**config.mk**
```make
export PLATFORM = ihp-sg13g2
export DESIGN_NAME = serial_magnitude_comparator
export DESIGN_NICKNAME = d
export VERILOG_FILES = /design/src/rtl/serial_cmp_pkg.sv /design/src/rtl/comparator_4bit.sv /design/src/rtl/serial_magnitude_comparator.sv
export SDC_FILE = /design/constraint.sdc
export NUM_CORES = 1
export LEC_CHECK = 0
export BUFFER_PORTS_ARGS = -buffer_cell sg13g2_buf_4
export CAP_MARGIN = 10
export CORE_MARGIN = 30
export CORE_UTILIZATION = 40
export CTS_CLUSTER_DIAMETER = 80
export DETAILED_ROUTE_END_ITERATION = 10
export PLACE_DENSITY = 0.73
export SKIP_LAST_GASP = 1
export SLEW_MARGIN = 20
export SYNTH_ARGS = -nofsm -noshare
export SYNTH_HDL_FRONTEND = slang
export SYNTH_SLANG_ARGS = --single-unit
export TNS_END_PERCENT = 100
```
**constraint.sdc**
```tcl
create_clock -name clk -period 2 [get_ports clk]
set_input_delay 0.1 -clock clk [delete_from_list [all_inputs] [get_ports clk]]
set_output_delay 0.1 -clock clk [all_outputs]
set_load 0.005 [all_outputs]
```
**src/rtl/serial_cmp_pkg.sv**
```systemverilog
// serial_cmp_pkg: shared states, nibble width and RV32I branch funct3 codes for the serial comparator.
package serial_cmp_pkg;
  typedef enum logic [1:0] {IDLE, RUN, DONE} state_e;
  localparam int NIB_W = 4;
  localparam logic [2:0] F3_BEQ  = 3'b000;
  localparam logic [2:0] F3_BNE  = 3'b001;
  localparam logic [2:0] F3_BLT  = 3'b100;
  localparam logic [2:0] F3_BGE  = 3'b101;
  localparam logic [2:0] F3_BLTU = 3'b110;
  localparam logic [2:0] F3_BGEU = 3'b111;
  function automatic logic f3_signed(input logic [2:0] f3);
    return f3 == F3_BLT || f3 == F3_BGE;
  endfunction
  function automatic logic branch_taken_f(input logic [2:0] f3, input logic lt, input logic eq);
    case (f3)
      F3_BEQ:           return eq;
      F3_BNE:           return !eq;
      F3_BLT, F3_BLTU:  return lt;
      F3_BGE, F3_BGEU:  return !lt;
      default:          return 1'b0;
    endcase
  endfunction
endpackage

```
**src/rtl/comparator_4bit.sv**
```systemverilog
// comparator_4bit: cascadable nibble comparator; a differing nibble decides, an equal one passes the cascade through.
module comparator_4bit (
  input  logic [3:0] a,
  input  logic [3:0] b,
  input  logic       in_gt,
  input  logic       in_lt,
  input  logic       in_eq,
  output logic       gt,
  output logic       lt,
  output logic       eq
);
  assign gt = (a > b) | ((a == b) & in_gt);
  assign lt = (a < b) | ((a == b) & in_lt);
  assign eq = (a == b) & in_eq;
endmodule

```
**src/rtl/serial_magnitude_comparator.sv**
```systemverilog
// serial_magnitude_comparator: nibble-serial signed/unsigned magnitude compare, LSB nibble first.
// Optional SERIAL_CMP_BRANCH_EN adds funct3 input and branch_taken output for RV32I branches.
module serial_magnitude_comparator
  import serial_cmp_pkg::*;
#(
  parameter int WIDTH = 32
) (
  input  logic             clk,
  input  logic             reset,
`ifdef SERIAL_CMP_BRANCH_EN
  input  logic [2:0]       funct3,
  output logic             branch_taken,
`endif
  input  logic             start_valid,
  output logic             start_ready,
  input  logic [WIDTH-1:0] a,
  input  logic [WIDTH-1:0] b,
  input  logic             is_signed,
  output logic             result_valid,
  input  logic             result_ready,
  output logic             gt,
  output logic             lt,
  output logic             eq
);
  localparam int NIBBLES = WIDTH / NIB_W;
  localparam int CW = $clog2(NIBBLES);
  localparam logic [CW-1:0] LAST = CW'(NIBBLES - 1);

  state_e state_q, state_d;
  logic [CW-1:0] count_q, count_d;
  logic [WIDTH-1:0] a_q, a_d, b_q, b_d;
  logic sgn_q, sgn_d, gt_q, gt_d, lt_q, lt_d, eq_q, eq_d;
  logic sgn_in, last, bias, s_gt, s_lt, s_eq;
  logic [NIB_W-1:0] nib_a, nib_b;

`ifdef SERIAL_CMP_BRANCH_EN
  logic [2:0] f3_q, f3_d;
  logic unused_is_signed;
  assign unused_is_signed = is_signed;
  assign sgn_in = f3_signed(funct3);
  assign f3_d = (state_q == IDLE && start_valid) ? funct3 : f3_q;
  assign branch_taken = (state_q == DONE) & branch_taken_f(f3_q, lt_q, eq_q);
  always_ff @(posedge clk or posedge reset)
    if (reset) f3_q <= '0;
    else f3_q <= f3_d;
`else
  assign sgn_in = is_signed;
`endif

  assign last  = count_q == LAST;
  // Flipping the top bit of the MS nibble maps two's-complement order onto unsigned order.
  assign bias  = last & sgn_q;
  assign nib_a = a_q[NIB_W*count_q +: NIB_W] ^ {bias, 3'b000};
  assign nib_b = b_q[NIB_W*count_q +: NIB_W] ^ {bias, 3'b000};

  comparator_4bit u_slice (
    .a(nib_a), .b(nib_b),
    .in_gt(gt_q), .in_lt(lt_q), .in_eq(eq_q),
    .gt(s_gt), .lt(s_lt), .eq(s_eq)
  );

  assign start_ready  = state_q == IDLE;
  assign result_valid = state_q == DONE;
  assign gt = result_valid & gt_q;
  assign lt = result_valid & lt_q;
  assign eq = result_valid & eq_q;

  always_comb begin
    state_d = state_q;
    count_d = count_q;
    a_d = a_q;
    b_d = b_q;
    sgn_d = sgn_q;
    gt_d = gt_q;
    lt_d = lt_q;
    eq_d = eq_q;
    case (state_q)
      IDLE: if (start_valid) begin
        state_d = RUN;
        a_d = a;
        b_d = b;
        sgn_d = sgn_in;
        {gt_d, lt_d, eq_d} = 3'b001;
        count_d = '0;
      end
      RUN: begin
        {gt_d, lt_d, eq_d} = {s_gt, s_lt, s_eq};
        count_d = last ? '0 : count_q + CW'(1);
        state_d = last ? DONE : RUN;
      end
      DONE: state_d = result_ready ? IDLE : DONE;
      default: state_d = IDLE;
    endcase
  end

  always_ff @(posedge clk or posedge reset)
    if (reset) begin
      state_q <= IDLE;
      count_q <= '0;
      a_q <= '0;
      b_q <= '0;
      sgn_q <= 1'b0;
      gt_q <= 1'b0;
      lt_q <= 1'b0;
      eq_q <= 1'b0;
    end else begin
      state_q <= state_d;
      count_q <= count_d;
      a_q <= a_d;
      b_q <= b_d;
      sgn_q <= sgn_d;
      gt_q <= gt_d;
      lt_q <= lt_d;
      eq_q <= eq_d;
    end
endmodule

```
==> results of run 1 <==
metal layers:
metal | wire [µm] | global-route usage | vias to the layer above
Metal1 | - | - | 1328
Metal2 | 7450 | 0.132 | 1125
Metal3 | 5370 | 0.0780 | 24
Metal4 | 100 | 0 | 0
Metal5 | 0 | 0 | -
report_power, final:
group	internal, mW	switching, mW	total [mW]
logic	1.35	0.695	2.04
clock network	0.613	0.391	1.00
registers	2.98	0.299	3.28
total	4.94	1.39	6.33
worst max-delay path: cells and delay by family (launching register included):
kind | cells | cell delay (ps)
simple gates | 1 | 100
buf+inv | 2 | 360
flops | 1 | 260
compound gates | 3 | 410
mux | 2 | 410
layout make-up:
cell class | instances | share of cell area
Sequential cell | 73 | 0.396
Multi-Input combinational cell | 153 | 0.287
Timing Repair Buffer | 171 | 0.265
Clock buffer | 17 | 0.0434
Inverter | 8 | 0.00482
Clock inverter | 7 | 0.00422
timing repair:
| item | 4_1_cts | 5_1_grt |
|---|---|---|
| hold buffers | 66 | 0 |
| endpoints found under the hold margin | 66 | 0 |
| endpoints found under the setup margin | 0 | 0 |
flip-flops by register name, indices dropped and copies added (netlist names):
name / count
b_q: 32
eq_q: 1
gt_q: 1
state_q: 2
sgn_q: 1
lt_q: 1
a_q: 32
count_q: 3
metrics by stage:
stage	cells	utilization	setup slack [ps]	total power, mW	instance area, µm²
after floorplan	249	-	421	4.95	6470
after global placement	339	0.476	395	5.22	7520
after CTS	429	0.571	284	6.37	9030
after detailed placement	339	0.476	289	5.28	7520
after global routing	429	0.571	149	6.63	9030
final	429	0.571	309	6.33	9030
logic make-up (layout without fill, tap and decap cells):
| group | count (synthesis) | count (layout) | synth area share |
|---|---|---|---|
| AOI/OAI and AO/OA | 13 | 13 | 0.0216 |
| DFF | 73 | 73 | 0.553 |
| xor gates and xnor gates | 4 | 4 | 0.00897 |
| buffers and inverters | 23 | 203 | 0.0477 |
| and+or+nand+nor | 28 | 28 | 0.0376 |
| muxes | 108 | 108 | 0.332 |
cells in the final DEF, fill, tap and decap left out:
master and count:
xnor2_1 4, mux2_2 15, a221oi_1 2, buf_8 17, nand2b_1 4, buf_1 29, nor3_1 1, a21o_1 2
o21ai_1 5, nor2b_1 4, dfrbpq_1 73, buf_4 74, mux2_1 85, a21oi_1 2, a22oi_1 2, nor2_1 6
mux4_1 8, nand4_1 4, and2_1 5, nand2_1 4, dlygate4sd3_1 66, buf_2 2, inv_1 15
final timing paths:
kind / startpoint / end / slack (ps) / cells after the start
max reg2reg: count_q[2]$_DFFE_PP0P_ / gt_q$_DFFE_PP0P_ / 310 / 8
max: count_q[2]$_DFFE_PP0P_ / gt_q$_DFFE_PP0P_ / 310 / 8
min: start_valid / eq_q$_DFFE_PP0P_ / 80 / 4
min reg2reg: b_q[26]$_DFFE_PP0P_ / b_q[26]$_DFFE_PP0P_ / 320 / 1
max in group asynchronous: reset / a_q[28]$_DFFE_PP0P_ / 1320 / 4
min in group asynchronous: reset / b_q[24]$_DFFE_PP0P_ / 140 / 2
==> metrics.md, run 1 <==
| Metric | Value |
|---|---|
| Run status | `finished, violations left` |
| Violated checks | `max-fanout violations` |
| Prevailing post-synth register cell | `dfrbpq_1` |
| Final wirelength | `roughly 13 mm` |
| Layout cell share with drive strength beyond 1 | `0.252` |
| Clk pin slew, worst setup/hold paths | `around 30 ps` |
| Core area | `15800 µm²` |
| NumNets Final | `between 400 and 500` |
| TritonCTS clock tree | `done` |
| Die ar. | `35000 µm²` |
| Tot GR Track Use | `0.0511` |
| N_taps | `0` |
| IO buf count | `73` |
| Critical path cell sequence | `buf_1, buf_2, mux2_1, mux4_1, nand2b_1, a221oi_1, o21ai_1, a221oi_1` |
| GP Congestion | `between 0.5 and 0.6` |
| Num CTS Buffers | `17` |
| Initial drt markers | `93` |
| WP data required | `approximately 2200 ps` |
| Number of global-route vias before repair | `~2800` |
| Crit path kind | `reg -> reg` |
| Slew at the pin closest to its max-slew limit | `between 200 and 300 ps` |
| ANT cells | `0` |
| Post-route antenna net violation count | `0` |
| Clock Latency Late Sink | `between 300 and 400 ps` |
| Routed length per instance | `roughly 30 µm` |
| CTS Buffer Depth | `2` |
| Initial core utilization | `0.409` |
| CTS Root Cell | `buf_4` |
| Count leader, synth | `mux2_1` |
| Minimum clock period after layout | `1690 ps` |
| Fillcell total | `approximately 770` |
| Max Cap Violations | `0` |
| Post-DP HPWL | `between 9 and 10 mm` |
| Synth cell count leaders | `mux2_1, dfrbpq_1, mux2_2` |
| Synth warn | `1` |
| Largest area contributor in the netlist | `dfrbpq_1` |
| Vias | `approximately 2500` |
| First-pass GRT wire length | `~20 mm` |
| Crit end category | `register` |
| Number of I/O pins | `74` |
| Static Leak | `~510 nW` |
| Storage element area | `around 3600 µm²` |
| Clk_skew | `3.42 ps` |
| Gr ovfl total | `0` |
| Critical path peak fanout | `8` |
| FP Rows | `33` |
| CP startpoint kind | `register` |
| Die Ht | `around 190 µm` |
| Final Hold Fails | `0` |
| First-pass DRT Iterations | `4` |
| Fin Setup TNS | `0 ps` |
| Htree depth | `4` |
| Post-Syn Nets | `318` |
| Post-CTS resize count | `0` |
| Setup violators final | `0` |
| Number of synthesized register bits | `between 70 and 80` |
| Max-fanout violation count | `1` |
| Synthesized cell area | `roughly 6500 µm²` |
| RSZ-0062 raised after global routing | `false` |
| Avg Cell Area, Syn | `26.0 µm²` |
| Die W | `187 µm` |
| Initial antenna violation count | `0` |
| Slew Limit Fails | `0` |
| Area of the multi-input gates | `roughly 2600 µm²` |
| Syn Inst Count | `between 200 and 250` |
| Max VDD drop | `about 16 mV` |
| HP Class | `in -> reg` |
| Area contributors post-synth | `dfrbpq_1, mux2_1, mux4_1` |
| Crit path DAT | `1880 ps` |
| FMAX | `slightly below 600 MHz` |
| Layout Area Growth over Synthesis | `39.5%` |
| Final worst path period share | `0.846` |
| Post-CTS setup buffer count | `0` |
| WHS | `slightly above 80 ps` |
| Largest net degree at the start of global routing | `17` |
| Clock Sinks | `73` |
| Slew Limit Headroom | `0.891` |
| Seq/Total Area, Yosys | `0.553` |
| Vias per cell | `between 5 and 6` |
| Most frequent CP cell | `a221oi_1` |
| Slowest Stage Delay on Critical Path | `roughly 260 ps` |
| PD cells | `701 nW/µm²` |
| Synth cell types | `22` |
| Yosys top cell area share | `0.553` |
| CP max-delay cell | `dfrbpq_1` |
| DRC | `0` |
No activity file was read; power rests on OpenSTA's default activity.
==> inputs of run 2 (changes only) <==
--- a/config.mk
+++ b/config.mk
@@ -5,13 +5,14 @@
 export SDC_FILE = /design/constraint.sdc
 export NUM_CORES = 1
 export LEC_CHECK = 0
+export ABC_AREA = 1
 export BUFFER_PORTS_ARGS = -buffer_cell sg13g2_buf_4
 export CAP_MARGIN = 10
 export CORE_MARGIN = 30
 export CORE_UTILIZATION = 40
 export CTS_CLUSTER_DIAMETER = 80
 export DETAILED_ROUTE_END_ITERATION = 10
-export PLACE_DENSITY = 0.73
+export PLACE_DENSITY = 0.72
 export SKIP_LAST_GASP = 1
 export SLEW_MARGIN = 20
 export SYNTH_ARGS = -nofsm -noshare
==> constraint.sdc (replaced) <==
create_clock -name clk -period 1.7 [get_ports clk]
set_input_delay 0.085 -clock clk [delete_from_list [all_inputs] [get_ports clk]]
set_output_delay 0.085 -clock clk [all_outputs]
set_load 0.005 [all_outputs]
==> metrics.md, run 2 <==
| Metric | Value |
|---|---|
| Run status | `finished, violations left` |
| Violated checks | `max-fanout violations` |
| CP max-delay cell | `dfrbpq_1` |
| Largest family of logic cells by synthesized area | `simple AND/OR/NAND/NOR gates` |
| Clk_skew | `5.49 ps (+2.08 ps)` |
| Design area | `9560 µm² (+5.9%)` |
| Flop pwr share | `0.487 (-0.031)` |
| CTS Buffer Depth | `2 (unchanged)` |
| Initial drt markers | `85 (-8.6%)` |
| Final worst path period share | `0.885 (+0.0393)` |
| Post-Syn Nets | `526 (+65%)` |
| Prevailing post-synth register cell | `dfrbpq_1` |
| Syn Inst Count | `457 (+84%)` |
| Final Hold Fails | `0 (unchanged)` |
| WP data required | `1920 ps (-260 ps)` |
| Crit path kind | `reg -> reg` |
| Final wirelength | `15.0 mm (+16%)` |
| Worst Hold Launch | `start_valid` |
| Comb pwr share | `0.354 (+0.031)` |
| Place WS | `217 ps (-72.2 ps)` |
| HP Class | `in -> reg` |
| DRC | `0 (unchanged)` |
| IO buf count | `73 (unchanged)` |
| FMAX | `665 MHz (+12%)` |
| Sw frac | `0.297 (+0.0777)` |
| Die Ht | `192 µm (+2.7%)` |
| Synth cell count leaders | `nand2_1, dfrbpq_1, nor2_1` |
| First-pass GRT wire length | `23.4 mm (+17%)` |
| Vias | `3370 (+36%)` |
| Max-fanout violation count | `1 (unchanged)` |
| Core area | `17000 µm² (+7.3%)` |
| N_taps | `0 (unchanged)` |
| Seq/Total Area, Yosys | `0.511 (-0.0419)` |
| Num CTS Buffers | `17 (unchanged)` |
| Clock share of power | `0.160 (about the same)` |
| Die W | `192 µm (+2.7%)` |
| Int Power | `5.29 mW (+6.9%)` |
| Initial antenna violation count | `0 (unchanged)` |
| ANT cells | `0 (unchanged)` |
| TritonCTS clock tree | `done` |
| Gr ovfl total | `0 (unchanged)` |
| Fraction of the mapped netlist area in simple logic gates | `0.252 (+0.214)` |
| CTS Root Cell | `buf_4` |
| Synthesized cell area | `7000 µm² (+8.2%)` |
| Crit path DAT | `1730 ps (-150 ps)` |
| Layout cell share with drive strength beyond 1 | `0.184 (-0.0673)` |
| Placed cell area | `8050 µm² (+7.1%)` |
| Slew at the pin closest to its max-slew limit | `285 ps (+12.4 ps)` |
| Fin worst setup slack | `195 ps (-113 ps)` |
| Fin Setup TNS | `0 ps (unchanged)` |
| PD cells | `786 nW/µm² (+12%)` |
| Layout Area Growth over Synthesis | `36.5%` |
| Synth warn | `1 (unchanged)` |
| NumNets Final | `709 (+44%)` |
| Top Registers | `a_q: 32 flops, b_q: 32 flops, count_q: 3 flops` |
| First-pass DRT Iterations | `4 (unchanged)` |
| FP Rows | `34 (+3.0%)` |
| Compound-Gate Fraction of Synth Area | `0.0824 (+0.0608)` |
| Critical path cell sequence | `inv_4, buf_1, nor2_1, nor3_1, a21oi_1, nand2_1, xnor2_1, nor2_2, nand3_1, nand2_1, nand2_2, nand2_2` |
| GP Congestion | `0.513 (-1.3%)` |
| Die ar. | `37000 µm² (+5.5%)` |
| Post-synthesis mux area share | `0.0544 (-0.277)` |
| Worst setup startpoint | `count_q[2]$_DFFE_PP0P_` |
| Count leader, synth | `nand2_1` |
| Clock Latency Late Sink | `340 ps (about the same)` |
| Most frequent cells in the layout | `nand2_1, buf_4, dfrbpq_1` |
| Clk pin slew, worst setup/hold paths | `40 ps (about the same)` |
| Max Cap Violations | `0 (unchanged)` |
| Psw | `2.23 mW (+61%)` |
| Yosys top cell area share | `0.511 (-0.0419)` |
| Avg Cell Area, Syn | `15.3 µm² (-41%)` |
| Post-DP HPWL | `11.8 mm (+20%)` |
| RSZ-0062 raised after global routing | `false` |
| Number of synthesized register bits | `73 (unchanged)` |
| Synth cell types | `23 (+4.5%)` |
| Vias per cell | `5.22 (-9.5%)` |
| Commonest non-fill, non-tap cell in the layout | `nand2_1` |
| Largest area contributor in the netlist | `dfrbpq_1` |
| Max VDD drop | `11.7 mV (-26%)` |
| CP startpoint kind | `register` |
| Number of global-route vias before repair | `3598 (+28%)` |
| RR Startpoint | `count_q[2]$_DFFE_PP0P_` |
| Slowest Stage Delay on Critical Path | `290 ps (+30 ps)` |
| Routed length per instance | `23.2 µm (-23%)` |
| Tot GR Track Use | `0.0561 (+0.00505)` |
| Initial core utilization | `0.413 (+0.00340)` |
| Area contributors post-synth | `dfrbpq_1, nand2_1, a21oi_1` |
| Slew Limit Fails | `0 (unchanged)` |
| Number of I/O pins | `74 (unchanged)` |
| Largest net degree at the start of global routing | `17 (unchanged)` |
| XOR/XNOR Fraction of Synth Area | `0.00207 (-0.00690)` |
| Critical path peak fanout | `8 (unchanged)` |
| Minimum clock period after layout | `1500 ps (-187 ps)` |
| Htree depth | `4 (unchanged)` |
| Setup violators final | `0 (unchanged)` |
| Post-route antenna net violation count | `0 (unchanged)` |
| Crit end category | `register` |
| Slew Limit Headroom | `0.886 (-0.00496)` |
| Static Leak | `551 nW (+7.2%)` |
| Clock Sinks | `73 (unchanged)` |
## run 2: cell types whose count changed after synthesis, sizes merged, moves of 4 or more
cell / delta
nand3: +24
mux4: -8
and2: -5
mux2: -79
nor2: +71
buf: +7
nand2: +97
a21oi: +53
inv: +50
nand2b: +6
nand4: -4
## run 2: final timing paths
check,cells past startpoint,to,slack [ps]
max,12,lt_q$_DFFE_PP0P_,200
min,4,gt_q$_DFFE_PP0P_,110
max reg2reg,12,lt_q$_DFFE_PP0P_,200
min reg2reg,2,a_q[18]$_DFFE_PP0P_,290
max in group asynchronous,4,a_q[14]$_DFFE_PP0P_,1140
min in group asynchronous,3,a_q[31]$_DFFE_PP0P_,200
## run 2: worst max-delay path: cells and delay by family, from the launching register on
| kind | cells | cell delay (ps) |
|---|---|---|
| AO/OA/AOI/OAI | 1 | 130 |
| XOR/XNOR | 1 | 120 |
| buffers and inverters | 2 | 240 |
| flip-flops | 1 | 290 |
| AND/OR/NAND/NOR | 8 | 590 |
## run 2: what timing repair did
item,in CTS,in global routing
hold endpoints to repair,66,0
gates resized for setup,0,0
hold buffers,66,0
setup buffers,0,0
## run 2: power groups by stage
stage               clock, mW  combinational [mW]  sequential (mW)
global route             1.28                2.96             3.71
detailed placement          0                2.54             3.69
finish                   1.20                2.66             3.66
global placement            0                2.46             3.68
floorplan                   0                2.17             3.59
CTS                      1.22                2.65             3.67
## run 2: cell families (layout without fill, tap and decap cells)
kind of cell,after synthesis,in the layout
simple gates,219,219
buf+inv,80,268
flops,73,73
compound gates,63,63
mux,21,21
xor+xnor,1,1
## run 2: metal layers
layer | global-route usage | routed length [µm] | vias to the layer above
Metal5 | 0 | 0 | -
Metal4 | 0.000603 | 224 | 0
Metal3 | 0.0936 | 6760 | 45
Metal2 | 0.134 | 7970 | 1462
Metal1 | - | - | 1863
## run 2: cell type report
class / instances / area, µm²
sequential: 73 / 3580
timing repair buffer: 186 / 2480
clock buffer: 17 / 392
fill: 877 / 7400
clock inverter: 7 / 38.1
multi-input combinational: 304 / 2730
inverter: 58 / 339
## run 2: stage by stage
stage / power [mW] / instances / hold slack, ps / util
2_1_floorplan: 5.75 / 457 / 167 / -
3_3_place_gp: 6.14 / 555 / 243 / 0.475
3_5_place_dp: 6.23 / 555 / 254 / 0.475
4_1_cts: 7.53 / 645 / 93.1 / 0.564
5_1_grt: 7.95 / 645 / 105 / 0.564
6_report: 7.52 / 645 / 108 / 0.564
==> inputs of run 3 (changes only) <==
--- a/config.mk
+++ b/config.mk
@@ -9,10 +9,10 @@
 export BUFFER_PORTS_ARGS = -buffer_cell sg13g2_buf_4
 export CAP_MARGIN = 10
 export CORE_MARGIN = 30
-export CORE_UTILIZATION = 40
+export CORE_UTILIZATION = 56
 export CTS_CLUSTER_DIAMETER = 80
 export DETAILED_ROUTE_END_ITERATION = 10
-export PLACE_DENSITY = 0.72
+export PLACE_DENSITY = 0.92
 export SKIP_LAST_GASP = 1
 export SLEW_MARGIN = 20
 export SYNTH_ARGS = -nofsm -noshare
==> metrics.md, run 3 (synthesis results as in run 2) <==
| Metric | Value |
|---|---|
| PD cells | `805 nW/µm² (+2.4%)` |
| Fin worst setup slack | `119 ps (-76.8 ps)` |
| Critical path peak fanout | `8 (unchanged)` |
| HP Class | `in -> reg` |
| Initial antenna violation count | `0 (unchanged)` |
| Most frequent CP cell | `nand2_2` |
| Max-fanout violation count | `1 (unchanged)` |
| CTS Root Cell | `buf_4` |
| Clk_skew | `5.60 ps (+0.105 ps)` |
| Area of the multi-input gates | `2730 µm² (unchanged)` |
| Commonest non-fill, non-tap cell in the layout | `nand2_1` |
| DRT Metal2 WL | `9.22 mm (+16%)` |
| Critical path cell sequence | `buf_2, buf_1, nand2_1, nand3_1, nand2_1, nand2_1, nand2b_1, nand2_2, nand2_2, nor2_2, nand2_2, nand2_2, nand2_1, nand2_2, nand2_2` |
| Slowest Stage Delay on Critical Path | `250 ps (-40 ps)` |
| Minimum clock period after layout | `1580 ps (+76.8 ps)` |
| Vias per cell | `5.78 (+11%)` |
| Place WS | `183 ps (-33.5 ps)` |
| Initial drt markers | `287 (+240%)` |
| Fin Setup TNS | `0 ps (unchanged)` |
| First-pass DRT Iterations | `4 (unchanged)` |
| Slew Limit Headroom | `0.889 (+0.00271)` |
| Crit end category | `register` |
| Crit path kind | `reg -> reg` |
| Num CTS Buffers | `17 (unchanged)` |
| Routed length per instance | `26.7 µm (+15%)` |
| Violated checks | `max-fanout violations` |
| Number of I/O pins | `74 (unchanged)` |
| Most frequent cells in the layout | `nand2_1, buf_4, dfrbpq_1` |
| Vias | `3730 (+11%)` |
| Crit path DAT | `1800 ps (+70 ps)` |
| WP data required | `1920 ps (about the same)` |
| Number of global-route vias before repair | `3799 (+5.6%)` |
| Non-Filler Instances | `645 (unchanged)` |
| Final Hold Fails | `0 (unchanged)` |
| DR WL Metal3 | `6.39 mm (-5.4%)` |
| Top Registers | `a_q: 32 flops, b_q: 32 flops, count_q: 3 flops` |
| ANT cells | `0 (unchanged)` |
| Max Cap Violations | `0 (unchanged)` |
| Die ar. | `29500 µm² (-20%)` |
| Fillcell total | `473 (-46%)` |
| Slew at the pin closest to its max-slew limit | `278 ps (-6.78 ps)` |
| Htree depth | `4 (unchanged)` |
| GP Congestion | `0.516 (+0.62%)` |
| Final worst path period share | `0.930 (+0.0451)` |
| Core area | `12200 µm² (-28%)` |
| CP max-delay cell | `dfrbpq_1` |
| TritonCTS clock tree | `done` |
| CP startpoint kind | `register` |
| Slew Limit Fails | `0 (unchanged)` |
| Die Ht | `172 µm (-11%)` |
| CP delay by family, top | `simple AND/OR/NAND/NOR gates` |
| N_taps | `0 (unchanged)` |
| FMAX | `632 MHz (-4.9%)` |
| Tot GR Track Use | `0.0822 (+0.0261)` |
| Post-CTS setup buffer count | `0 (unchanged)` |
| Layout Area Growth over Synthesis | `36.6% (about the same)` |
| Gr ovfl total | `0 (unchanged)` |
| Final wirelength | `17.2 mm (+15%)` |
| Post-DP HPWL | `12.0 mm (+1.8%)` |
| First-pass GRT wire length | `26.6 mm (+14%)` |
| NumNets Final | `709 (unchanged)` |
| Post-Place Cells | `555 (unchanged)` |
| Metal4 WL post-DR | `1.56 mm (+600%)` |
| Max VDD drop | `15.7 mV (+34%)` |
| Largest net degree at the start of global routing | `17 (unchanged)` |
| Static Leak | `258 nW (-53%)` |
| RSZ-0062 raised after global routing | `false` |
| Layout cell share with drive strength beyond 1 | `0.186 (+0.00155)` |
| FP Rows | `29 (-15%)` |
| Total Power | `7.70 mW (+2.4%)` |
| Clock Sinks | `73 (unchanged)` |
| Die W | `172 µm (-11%)` |
| Clock Latency Late Sink | `340 ps (about the same)` |
| Run status | `finished, violations left` |
| Setup violators final | `0 (unchanged)` |
| DRC | `0 (unchanged)` |
| Clk pin slew, worst setup/hold paths | `30 ps (about the same)` |
| WP buf/inv | `2 (unchanged)` |
| CTS Buffer Depth | `2 (unchanged)` |
| Initial core utilization | `0.574 (+0.161)` |
| Post-route antenna net violation count | `0 (unchanged)` |
| IO buf count | `73 (unchanged)` |
| Storage element area | `3580 µm² (unchanged)` |
run 3: cell types whose count changed in the layout (fill, tap and decap cells not counted):
cell   before  now
buf_1      45   44
buf_2       2    3
run 3: final timing paths:
kind	slack [ps]	to	from	cells after the start
min in group asynchronous	170	lt_q$_DFFE_PP0P_	reset	3
hold reg to reg	300	a_q[0]$_DFFE_PP0P_	a_q[0]$_DFFE_PP0P_	2
max in group asynchronous	1140	b_q[11]$_DFFE_PP0P_	reset	4
hold / removal	120	gt_q$_DFFE_PP0P_	start_valid	4
setup / recovery	120	lt_q$_DFFE_PP0P_	count_q[2]$_DFFE_PP0P_	15
setup reg to reg	120	lt_q$_DFFE_PP0P_	count_q[2]$_DFFE_PP0P_	15
run 3: stage by stage:
step | hold WS (ps) | util | area [µm²]
2_1_floorplan | 167 | - | 7000
3_3_place_gp | 242 | 0.660 | 8060
3_5_place_dp | 248 | 0.660 | 8060
4_1_cts | 88.1 | 0.783 | 9560
5_1_grt | 118 | 0.783 | 9560
6_report | 123 | 0.783 | 9560
run 3: final cells by class:
cell class                      count  share of cell area
Timing Repair Buffer              186               0.260
Clock inverter                      7             0.00398
Clock buffer                       17              0.0410
Multi-Input combinational cell    304               0.286
Inverter                           58              0.0355
Sequential cell                    73               0.374
run 3: worst reg2reg max path: stages (launching register included):
cell	delay (ps)
dfrbpq_1	250
buf_2	170
buf_1	190
nand2_1	90
nand3_1	50
nand2_1	90
nand2_1	50
nand2b_1	100
nand2_2	50
nand2_2	60
nor2_2	110
nand2_2	70
nand2_2	40
nand2_1	60
nand2_2	40
nand2_2	40
run 3: per-layer routing:
layer / global-route usage / vias to the layer above / part of all wire
Metal5: 0 / - / 0.0040
Metal2: 0.219 / 1672 / 0.53
Metal1: - / 1866 / -
Metal4: 0.0142 / 6 / 0.090
Metal3: 0.110 / 186 / 0.37
run 3: power by group:
group          switching [mW]  internal, mW
combinational            1.65          1.16
sequential              0.278          3.42
clock                   0.474         0.721
total                    2.41          5.29
run 3: timing repair:
item	CTS	global route
hold buffers	66	0
resized for setup	0	0
setup endpoints to repair	0	0
hold endpoints to repair	66	0
